==> config.mk <==
export PLATFORM = asap7
export DESIGN_NAME = page_sweep_ctl
export DESIGN_NICKNAME = d
export VERILOG_FILES = /design/src/rtl/pager_pkg.sv /design/src/rtl/page_sweep_ctl.sv
export SDC_FILE = /design/constraint.sdc
export NUM_CORES = 1
export LEC_CHECK = 0
export BUFFER_PORTS_ARGS = -buffer_cell BUFx2_ASAP7_75t_R
export CORE_MARGIN = 2
export CORE_UTILIZATION = 57
export CORNER = WC
export CTS_CLUSTER_SIZE = 30
export DETAILED_ROUTE_END_ITERATION = 8
export PLACE_DENSITY = 0.86
export SETUP_SLACK_MARGIN = 20.0
export SYNTH_ARGS = -nofsm -noshare
export SYNTH_HDL_FRONTEND = slang
export SYNTH_SLANG_ARGS = --single-unit
==> constraint.sdc <==
# times in ps, capacitances in fF
create_clock -name clk -period 1480 [get_ports clk]
set_input_delay 222 -clock clk [delete_from_list [all_inputs] [get_ports clk]]
set_output_delay 222 -clock clk [all_outputs]
set_load 1 [all_outputs]
==> src/rtl/pager_pkg.sv <==
// Shared pager definitions: sweep sequencer states, table geometry and the
// pair-index extraction used by both the sweep controller and the pager.
package pager_pkg;

   localparam int PG_PAIRS = 256;
   localparam int PG_PW    = 8;

   typedef enum logic [1:0] {
      ST_IDLE  = 2'd0,
      ST_SWEEP = 2'd1,
      ST_DONE  = 2'd2
   } sweep_state_e;

   // VMA[18:26]: bit 0 selects the half, bits [8:1] select the pair
   function automatic logic [PG_PW-1:0] pair_of(input logic [8:0] vpn);
      return vpn[8:1];
   endfunction

endpackage

==> src/rtl/page_sweep_ctl.sv <==
// Page-table sweep sequencer and write-port arbiter: zero-writes every entry
// pair on CLRCACHE while letting microcode writes behind the pointer through.
module page_sweep_ctl
   import pager_pkg::*;
#(
   parameter int PAIRS = PG_PAIRS,
   parameter int PW    = PG_PW
) (
   input  logic          clk,
   input  logic          rst,
   input  logic          clken,
   input  logic          sweepREQ,
   input  logic          cpuWR,
   input  logic [8:0]    cpuWADDR,
   input  logic [8:0]    cpuRADDR,
   output logic          tblWE,
   output logic [PW-1:0] tblADDR,
   output logic          tblCLR,
   output logic          cpuSTALL,
   output logic          lkINVALID,
   output logic          sweepBUSY,
   output logic          sweepDONE
);

   sweep_state_e  r_state;
   sweep_state_e  w_state_nx;
   logic [PW-1:0] r_ptr;
   logic [PW-1:0] w_ptr_nx;
   logic [PW-1:0] w_wpair;
   logic [PW-1:0] w_rpair;
   logic          w_behind;
   logic          w_clear;
   logic          w_last;

   assign w_wpair  = pair_of(cpuWADDR);
   assign w_rpair  = pair_of(cpuRADDR);
   assign w_behind = cpuWR & (w_wpair < r_ptr);
   assign w_clear  = (r_state == ST_SWEEP) & ~w_behind;
   assign w_last   = (r_ptr == PW'(PAIRS - 1));

   // Write-port arbitration and status outputs, held quiet while in reset
   always_comb begin
      tblWE     = 1'b0;
      tblADDR   = w_wpair;
      tblCLR    = 1'b0;
      cpuSTALL  = 1'b0;
      lkINVALID = 1'b0;
      sweepBUSY = 1'b0;
      sweepDONE = 1'b0;
      if (rst) begin
         tblADDR = {PW{1'b0}};
      end else begin
         case (r_state)
            ST_SWEEP: begin
               sweepBUSY = 1'b1;
               lkINVALID = (w_rpair >= r_ptr);
               tblWE     = 1'b1;
               if (w_behind) begin
                  tblCLR = 1'b0;
               end else begin
                  // a write at or ahead of the pointer would be wiped later
                  tblCLR   = 1'b1;
                  tblADDR  = r_ptr;
                  cpuSTALL = cpuWR;
               end
            end
            ST_DONE: begin
               tblWE     = cpuWR;
               sweepDONE = ~sweepREQ;
            end
            default: begin
               tblWE = cpuWR;
            end
         endcase
      end
   end

   // Next state and pointer; a sweep request always restarts from pair 0
   always_comb begin
      w_state_nx = r_state;
      w_ptr_nx   = r_ptr;
      case (r_state)
         ST_IDLE: begin
            if (sweepREQ) begin
               w_state_nx = ST_SWEEP;
               w_ptr_nx   = {PW{1'b0}};
            end else begin
               w_state_nx = ST_IDLE;
            end
         end
         ST_SWEEP: begin
            if (sweepREQ) begin
               w_ptr_nx = {PW{1'b0}};
            end else if (w_clear && w_last) begin
               w_state_nx = ST_DONE;
               w_ptr_nx   = {PW{1'b0}};
            end else if (w_clear) begin
               w_ptr_nx = r_ptr + {{(PW-1){1'b0}}, 1'b1};
            end else begin
               w_ptr_nx = r_ptr;
            end
         end
         ST_DONE: begin
            if (sweepREQ) begin
               w_state_nx = ST_SWEEP;
               w_ptr_nx   = {PW{1'b0}};
            end else begin
               w_state_nx = ST_IDLE;
            end
         end
         default: begin
            w_state_nx = ST_IDLE;
            w_ptr_nx   = {PW{1'b0}};
         end
      endcase
   end

   // State registers advance only on enabled CPU clocks
   always_ff @(posedge clk) begin
      if (rst) begin
         r_state <= ST_IDLE;
         r_ptr   <= {PW{1'b0}};
      end else if (clken) begin
         r_state <= w_state_nx;
         r_ptr   <= w_ptr_nx;
      end else begin
         r_state <= r_state;
         r_ptr   <= r_ptr;
      end
   end

endmodule
==> impl_table.tex, run 1 <==
\begin{tabular}{lr}
\hline
Metric & Value \\
\hline
\multicolumn{2}{l}{\textbf{Job}} \\
Max-capacitance violation count & 0 \\
\multicolumn{2}{l}{\textbf{Logic synthesis}} \\
Leading area contributor after synthesis & DFFHQNx1\_ASAP7\_75t\_R \\
Most instantiated cells after synthesis & OA21x2\_ASAP7\_75t\_R, AND2x2\_ASAP7\_75t\_R, INVx1\_ASAP7\_75t\_R, NOR2x1\_ASAP7\_75t\_R, NAND2x1\_ASAP7\_75t\_R \\
Flop and latch count out of synthesis & 10 \\
Count of distinct cell types in the synthesized netlist & 28 \\
Area share of the largest cell type after synthesis & roughly 17\% \\
Net Count, Synth & between 150 and 200 \\
Dominant synthesized flop cell & DFFHQNx1\_ASAP7\_75t\_R \\
Post-synthesis area per instance & 0.1112 µm² \\
Most numerous cell in the Yosys netlist & OA21x2\_ASAP7\_75t\_R \\
Top cells by area in the synthesized netlist & DFFHQNx1\_ASAP7\_75t\_R, OA21x2\_ASAP7\_75t\_R, AND2x2\_ASAP7\_75t\_R, NOR2x1\_ASAP7\_75t\_R, NAND2x1\_ASAP7\_75t\_R \\
Portion of the post-synthesis area used by sequential elements & approximately 17\% \\
Warnings from Yosys & 1 \\
Number of instances in the synthesized netlist & 150 \\
Async SR Flop Fraction & 0\% \\
Post-synth design cell area & about 17 µm² \\
\multicolumn{2}{l}{\textbf{Min path}} \\
Hold Startpoint & r\_state[0] \\
Type of the worst min-delay path & register to register \\
Cell depth of the worst hold path & 2 \\
Endpoint of the worst hold path & r\_state[0] \\
\multicolumn{2}{l}{\textbf{Clock network}} \\
Resized Gates After CTS & 0 \\
H-tree depth & 1 \\
Clock sink total & 10 \\
Setup Buffers After CTS & 0 \\
Largest buffer count on any clock path & 2 \\
Number of clock buffers inserted by TritonCTS & 3 \\
Skew-Pair Late Insertion Delay & a little under 60 ps \\
Root buffer cell & BUFx2\_ASAP7\_75t\_R \\
Hold\_buf cts & 0 \\
TritonCTS clock tree & built \\
Clock transition time at the flip-flop clock pins of the worst setup and hold paths & 32 ps \\
\multicolumn{2}{l}{\textbf{Timing}} \\
Max Fclk & roughly 1.2 GHz \\
Final Max Tran Viols & 0 \\
Worst slew margin relative to its limit & roughly 30\% \\
Aggregate negative setup slack & 0 ps \\
Post-layout worst setup margin & approximately 630 ps \\
Period utilisation layout & a little under three fifths \\
Setup repair after global routing missed its margin & false \\
Setup violations, final & 0 \\
Worst-margin pin slew & around 220 ps \\
Final critical path time including I/O delays and setup & 850.1 ps \\
Clock Skews & 3.657 ps \\
Endpoints failing hold & 0 \\
\multicolumn{2}{l}{\textbf{Floorplan}} \\
Number of ports placed on the die boundary & 37 \\
Die span in x & 9.409 µm \\
Core outline area & approximately 27 µm² \\
Die outline height & $\sim$9.4 µm \\
Die area & a little under 90 µm² \\
Site Rows & 19 \\
Effective utilization at floorplan & around 60\% \\
\multicolumn{2}{l}{\textbf{Critical path}} \\
Cell-by-cell listing of the critical path & BUFx2, AO22x1, AO221x1, AND3x4, OAI21x1, AND2x2, OA21x2, BUFx2 \\
Endpoint kind of the worst setup timing path & primary output \\
Count of buffer and inverter cells on the critical path & 2 \\
Arrival time of the worst setup path & around 630 ps \\
Nature of the critical path startpoint & primary input \\
Depth of the critical timing path with buffers and inverters included & 8 \\
R2r startpoint & r\_ptr[0] \\
Cell with the largest stage delay on the worst path & OAI21x1\_ASAP7\_75t\_R \\
Reg-to-Reg End & r\_state[1] \\
Family with the most delay on the worst path & compound AO/OA/AOI/OAI gates \\
Worst Reg-to-Reg Cells & 6 \\
Highest cell delay on the worst timing path & about 100 ps \\
Maximum fanout encountered on the critical timing path & 17 \\
Worst setup slack for register-to-register paths & 996 ps \\
Crit path top cell by count & BUFx2\_ASAP7\_75t\_R \\
Startpoint-to-endpoint class of the critical path & primary input to primary output \\
Endpoint required time on the critical path & $\sim$1300 ps \\
\multicolumn{2}{l}{\textbf{Placed design}} \\
DP HPWL & 296.4 µm \\
Placer congestion estimate & 0.4709 \\
Place WS & 631.1 ps \\
Port-buffer cells & 34 \\
\multicolumn{2}{l}{\textbf{Global route}} \\
Vias in the first global route & approximately 1300 \\
Largest net degree at the start of global routing & 18 \\
Grt total ovfl & 0 \\
GRT Resource Usage Total & under 10\% \\
Global-route wire length before repair & $\sim$590 µm \\
\multicolumn{2}{l}{\textbf{Final layout}} \\
Post-Route Utilization & 71.13\% \\
Ant. Diodes & 0 \\
Final layout net count & slightly below 200 \\
Multi-input logic area & 12.10 µm² \\
Fill cell total of the finished layout & between 150 and 200 \\
Synthesis-to-finish area growth & 16.95\% \\
Sequential cell area in the final layout & 2.916 µm² \\
Share of cells above drive strength 1 & around half \\
\multicolumn{2}{l}{\textbf{Status}} \\
Run status & completed \\
\multicolumn{2}{l}{\textbf{Power and ir drop}} \\
Power density normalized to cell area & about 870 nW/µm² \\
Peak ir drop on the vdd network & between 400 and 500 µV \\
Total power & around 17 µW \\
Static leakage & about 0.23 µW \\
\multicolumn{2}{l}{\textbf{Detailed routing}} \\
Total via count after detailed routing & 1372 \\
Vias per inst & between 6 and 7 \\
Wire length per cell & approximately 1.7 µm \\
Residual antenna-violating net count after detailed routing & 0 \\
First-pass detailed-route iteration total & 3 \\
Routed wire length & approximately 360 µm \\
Iteration-0 DRC Markers & 26 \\
Number of remaining DRC errors & 0 \\
\hline
\end{tabular}
==> cells by family (layout without fill, tap and decap cells) <==
logic type	after synthesis	count (layout)	share of synthesized area [%]
and+or+nand+nor	61	61	33.30
buffers and inverters	26	51	9.965
AOI/OAI and AO/OA	44	44	31.29
adders and majority gates	4	4	3.147
DFF	10	10	17.48
xor gates and xnor gates	5	5	4.808
==> metrics by stage <==
step / instance area [µm²] / hold slack (ps) / cells
4_1_cts: 19.51 / 128.4 / 213
3_3_place_gp: 19.17 / 126.1 / 209
3_5_place_dp: 19.17 / 128.6 / 209
5_1_grt: 19.51 / 133.0 / 213
6_report: 19.51 / 130.5 / 213
2_1_floorplan: 16.68 / 122.5 / 150
==> worst max-delay path by stage <==
stage	slack (ps)	endpoint	start
floorplan	725	tblADDR[5]	cpuWADDR[7]
global placement	633	tblADDR[1]	cpuWADDR[4]
detailed placement	631	tblADDR[0]	cpuWADDR[4]
CTS	630	tblADDR[0]	cpuWADDR[4]
global route	614	cpuSTALL	cpuWADDR[4]
finish	630	tblADDR[0]	cpuWADDR[4]
==> area by class of cell <==
cell class / instances / area share, %
inverters: 13 / 2.915
multi-input cells: 114 / 62.03
clock buffers: 4 / 1.719
repair buffers: 34 / 12.71
flip-flops and latches: 10 / 14.95
well taps: 38 / 5.680
==> cells in the final DEF (no fill, tap or decap) <==
cell type,count
XOR2x2_ASAP7_75t_R,5
AND5x1_ASAP7_75t_R,1
AO22x1_ASAP7_75t_R,3
AO21x1_ASAP7_75t_R,6
MAJx2_ASAP7_75t_R,4
NOR2x1_ASAP7_75t_R,13
BUFx4f_ASAP7_75t_R,1
DFFHQNx1_ASAP7_75t_R,10
OA21x2_ASAP7_75t_R,16
OA222x2_ASAP7_75t_R,1
AOI21x1_ASAP7_75t_R,2
OAI21x1_ASAP7_75t_R,3
NAND2x1_ASAP7_75t_R,11
BUFx2_ASAP7_75t_R,37
AND4x1_ASAP7_75t_R,2
AND3x4_ASAP7_75t_R,1
AND2x2_ASAP7_75t_R,13
OR4x1_ASAP7_75t_R,3
OA211x2_ASAP7_75t_R,3
INVx1_ASAP7_75t_R,13
AOI211x1_ASAP7_75t_R,4
OR2x2_ASAP7_75t_R,8
AO221x1_ASAP7_75t_R,2
AO32x1_ASAP7_75t_R,3
OA31x2_ASAP7_75t_R,1
OR3x1_ASAP7_75t_R,4
AND3x1_ASAP7_75t_R,5
==> worst register-to-register path: stages, from the launching register on <==
cell and delay [ps]:
DFFHQNx1_ASAP7_75t_R 122, OR3x1_ASAP7_75t_R 75, OR4x1_ASAP7_75t_R 79, OR2x2_ASAP7_75t_R 51, OR3x1_ASAP7_75t_R 52, OR4x1_ASAP7_75t_R 66
AOI21x1_ASAP7_75t_R 19
==> flip-flops by register name, indices dropped and copies added, names as in the netlist <==
signal and flops:
r_ptr 8, r_state 2
==> per-layer routing <==
metal	vias to the layer above	routed length, µm	track usage [%]
M1	568	-	-
M2	715	137	10.37
M3	68	169	9.941
M4	21	29	1.745
M5	0	19	1.953
M6	0	0	0
M7	-	0	0
==> where the power goes <==
group | switching, µW | internal (µW) | total, µW
logic | 2.57 | 2.93 | 5.71
registers | 0.0988 | 6.38 | 6.51
clock network | 2.25 | 2.57 | 4.83
total | 4.92 | 11.9 | 17.0
Power figures use the tool's default switching activity.
==> run 2, diff against run 1 <==
--- a/config.mk
+++ b/config.mk
@@ -7,11 +7,11 @@
 export LEC_CHECK = 0
 export BUFFER_PORTS_ARGS = -buffer_cell BUFx2_ASAP7_75t_R
 export CORE_MARGIN = 2
-export CORE_UTILIZATION = 57
+export CORE_UTILIZATION = 53
 export CORNER = WC
 export CTS_CLUSTER_SIZE = 30
 export DETAILED_ROUTE_END_ITERATION = 8
-export PLACE_DENSITY = 0.86
+export PLACE_DENSITY = 0.81
 export SETUP_SLACK_MARGIN = 20.0
 export SYNTH_ARGS = -nofsm -noshare
 export SYNTH_HDL_FRONTEND = slang
==> constraint.sdc (replaced) <==
# times in ps, capacitances in fF
create_clock -name clk -period 855 [get_ports clk]
set_input_delay 128.25 -clock clk [delete_from_list [all_inputs] [get_ports clk]]
set_output_delay 128.25 -clock clk [all_outputs]
set_load 1 [all_outputs]
==> run 2 against run 1 <==
- combinational power rose by 71%
- clock power rose by 30%
- via count rose by 1.4%
- largest cell class unchanged
==> impl_table.tex, run 2 (synthesis gave the netlist of run 1 again) <==
\begin{tabular}{lr}
\hline
Metric & Value \\
\hline
\multicolumn{2}{l}{\textbf{Floorplan}} \\
Site Rows & 20 (+1) \\
Die span in x & 9.609 µm (+2.1\%) \\
Die outline height & 9.609 µm (+2.1\%) \\
Core outline area & 29.74 µm² (+8.5\%) \\
Number of ports placed on the die boundary & 37 (unchanged) \\
Die area & 92.33 µm² (+4.3\%) \\
Effective utilization at floorplan & 56.08\% (-4.7 points) \\
\multicolumn{2}{l}{\textbf{Clock network}} \\
Number of clock buffers inserted by TritonCTS & 3 (unchanged) \\
Clock sink total & 10 (unchanged) \\
Skew-Pair Late Insertion Delay & 57 ps (-2 ps) \\
Clock transition time at the flip-flop clock pins of the worst setup and hold paths & 28 ps (-3 ps) \\
Hold\_buf cts & 0 (unchanged) \\
H-tree depth & 1 (unchanged) \\
TritonCTS clock tree & built \\
Root buffer cell & BUFx2\_ASAP7\_75t\_R \\
Setup Buffers After CTS & 0 (unchanged) \\
Resized Gates After CTS & 0 (unchanged) \\
Largest buffer count on any clock path & 2 (unchanged) \\
\multicolumn{2}{l}{\textbf{Detailed routing}} \\
Routed wire length & 364 µm (+2.2\%) \\
First-pass detailed-route iteration total & 2 (-1) \\
Number of remaining DRC errors & 0 (unchanged) \\
Residual antenna-violating net count after detailed routing & 0 (unchanged) \\
Wire length per cell & 1.701 µm (+1.8\%) \\
Total via count after detailed routing & 1391 (+1.4\%) \\
Iteration-0 DRC Markers & 50 (+92\%) \\
Vias per inst & 6.500 (+0.91\%) \\
\multicolumn{2}{l}{\textbf{Critical path}} \\
Crit path top cell by count & AND2x2\_ASAP7\_75t\_R \\
Family with the most delay on the worst path & simple AND/OR/NAND/NOR gates \\
Startpoint-to-endpoint class of the critical path & register to primary output \\
Endpoint required time on the critical path & 727 ps (-531 ps) \\
Count of buffer and inverter cells on the critical path & 1 (-1) \\
Cell-by-cell listing of the critical path & AND2x2, MAJx2, OR3x1, OAI21x1, AND2x2, OA21x2, BUFx2 \\
R2r startpoint & r\_ptr[0] \\
Worst setup slack for register-to-register paths & 371 ps (-624 ps) \\
Highest cell delay on the worst timing path & 125 ps (+20 ps) \\
Arrival time of the worst setup path & 584 ps (-44 ps) \\
Reg-to-Reg End & r\_state[1] \\
Maximum fanout encountered on the critical timing path & 17 (unchanged) \\
Nature of the critical path startpoint & register \\
Worst Reg-to-Reg Cells & 6 (unchanged) \\
Cell with the largest stage delay on the worst path & DFFHQNx1\_ASAP7\_75t\_R \\
Depth of the critical timing path with buffers and inverters included & 7 (-1) \\
Endpoint kind of the worst setup timing path & primary output \\
\multicolumn{2}{l}{\textbf{Global route}} \\
Largest net degree at the start of global routing & 18 (unchanged) \\
Grt total ovfl & 0 (unchanged) \\
Global-route wire length before repair & 559 µm (-4.4\%) \\
GRT Resource Usage Total & 4.607\% (-0.36 points) \\
Vias in the first global route & 1315 (-2.0\%) \\
\multicolumn{2}{l}{\textbf{Timing}} \\
Max Fclk & roughly 1.4 GHz \\
Period utilisation layout & roughly 83\% \\
Worst slew margin relative to its limit & 29.61\% (-1.1 points) \\
Setup repair after global routing missed its margin & false \\
Final Max Tran Viols & 0 (unchanged) \\
Worst-margin pin slew & 225.2 ps (+3.650 ps) \\
Final critical path time including I/O delays and setup & about 710 ps \\
Clock Skews & 3.152 ps (-0.5053 ps) \\
Setup violations, final & 0 (unchanged) \\
Endpoints failing hold & 0 (unchanged) \\
Post-layout worst setup margin & 142.7 ps (-487.2 ps) \\
Aggregate negative setup slack & 0 ps (unchanged) \\
\multicolumn{2}{l}{\textbf{Final layout}} \\
Final non-filler cell area & 19.45 µm² (-0.30\%) \\
Synthesis-to-finish area growth & 16.60\% \\
Ant. Diodes & 0 (unchanged) \\
Fill cell total of the finished layout & 157 (-3.7\%) \\
Register ranked first by flip-flop count & r\_ptr \\
Most used cells in the layout excluding fill and tap cells & BUFx2\_ASAP7\_75t\_R, OA21x2\_ASAP7\_75t\_R, INVx1\_ASAP7\_75t\_R, AND2x2\_ASAP7\_75t\_R, NOR2x1\_ASAP7\_75t\_R \\
Share of cells above drive strength 1 & 51.15\% (-0.28 points) \\
Largest registers & r\_ptr: 8 flops, r\_state: 2 flops \\
Final layout net count & 199 (unchanged) \\
Max FFs per register & 8 (unchanged) \\
Commonest non-fill, non-tap cell in the layout & BUFx2\_ASAP7\_75t\_R \\
\multicolumn{2}{l}{\textbf{Power and ir drop}} \\
Peak ir drop on the vdd network & 835.3 µV (+76\%) \\
Static leakage & 0.2321 µW (-0.81\%) \\
Power density normalized to cell area & 1403 nW/µm² (+61\%) \\
\multicolumn{2}{l}{\textbf{Min path}} \\
Cell depth of the worst hold path & 2 (unchanged) \\
Type of the worst min-delay path & primary input to register \\
Endpoint of the worst hold path & r\_state[1] \\
Hold Startpoint & rst \\
\multicolumn{2}{l}{\textbf{Placed design}} \\
Placer congestion estimate & 0.4932 (+4.7\%) \\
DP HPWL & 304.4 µm (+2.7\%) \\
Standard cell area after detailed placement & 19.23 µm² (+0.30\%) \\
Place WS & 185.4 ps (-445.6 ps) \\
Port-buffer cells & 34 (unchanged) \\
\multicolumn{2}{l}{\textbf{Job}} \\
Max-capacitance violation count & 0 (unchanged) \\
\multicolumn{2}{l}{\textbf{Status}} \\
Run status & completed \\
\hline
\end{tabular}
[run 2: changes by cell type in the layout (fill, tap and decap cells not counted)]
cell / delta
BUFx4f_ASAP7_75t_R: -1
[run 2: layout make-up]
cell class	count	area [µm²]	share of cell area, %
multi-input cells	114	12.10	62.22
flip-flops and latches	10	2.916	14.99
repair buffers	34	2.479	12.74
well taps	40	1.166	5.997
inverters	13	0.5686	2.924
clock buffers	3	0.2187	1.124
[run 2: routing by layer]
metal	track usage, %	wire (µm)	up-vias
M6	0	0	0
M5	2.098	22	0
M3	9.372	173	77
M7	0	0	-
M2	9.671	141	722
M4	1.170	27	25
M1	-	-	567
[run 2: worst max-delay path by stage]
stage | startpoint | endpoint | slack [ps]
after floorplan | cpuWADDR[7] | tblADDR[5] | 287
after global placement | cpuWADDR[4] | tblADDR[0] | 194
final | r_ptr[6] | tblADDR[1] | 143
after CTS | r_ptr[6] | tblADDR[5] | 139
after global routing | r_ptr[6] | tblADDR[5] | 121
after detailed placement | cpuWADDR[4] | tblADDR[5] | 185
[run 2: metrics by stage]
stage	std cells	util, %	power [µW]	hold slack (ps)
detailed placement	211	64.66	21.48	126.1
CTS	214	65.39	27.40	109.0
floorplan	150	-	18.56	122.5
global placement	211	64.66	21.29	124.6
global route	214	65.39	28.07	108.5
finish	214	65.39	27.29	107.6
[run 2: report_power, final]
part           leakage [µW]  internal, µW  switching [µW]  total [µW]
combinational         0.204          5.08            4.49        9.77
clock               0.00283          2.81            3.45        6.26
sequential           0.0254          11.1           0.161        11.3
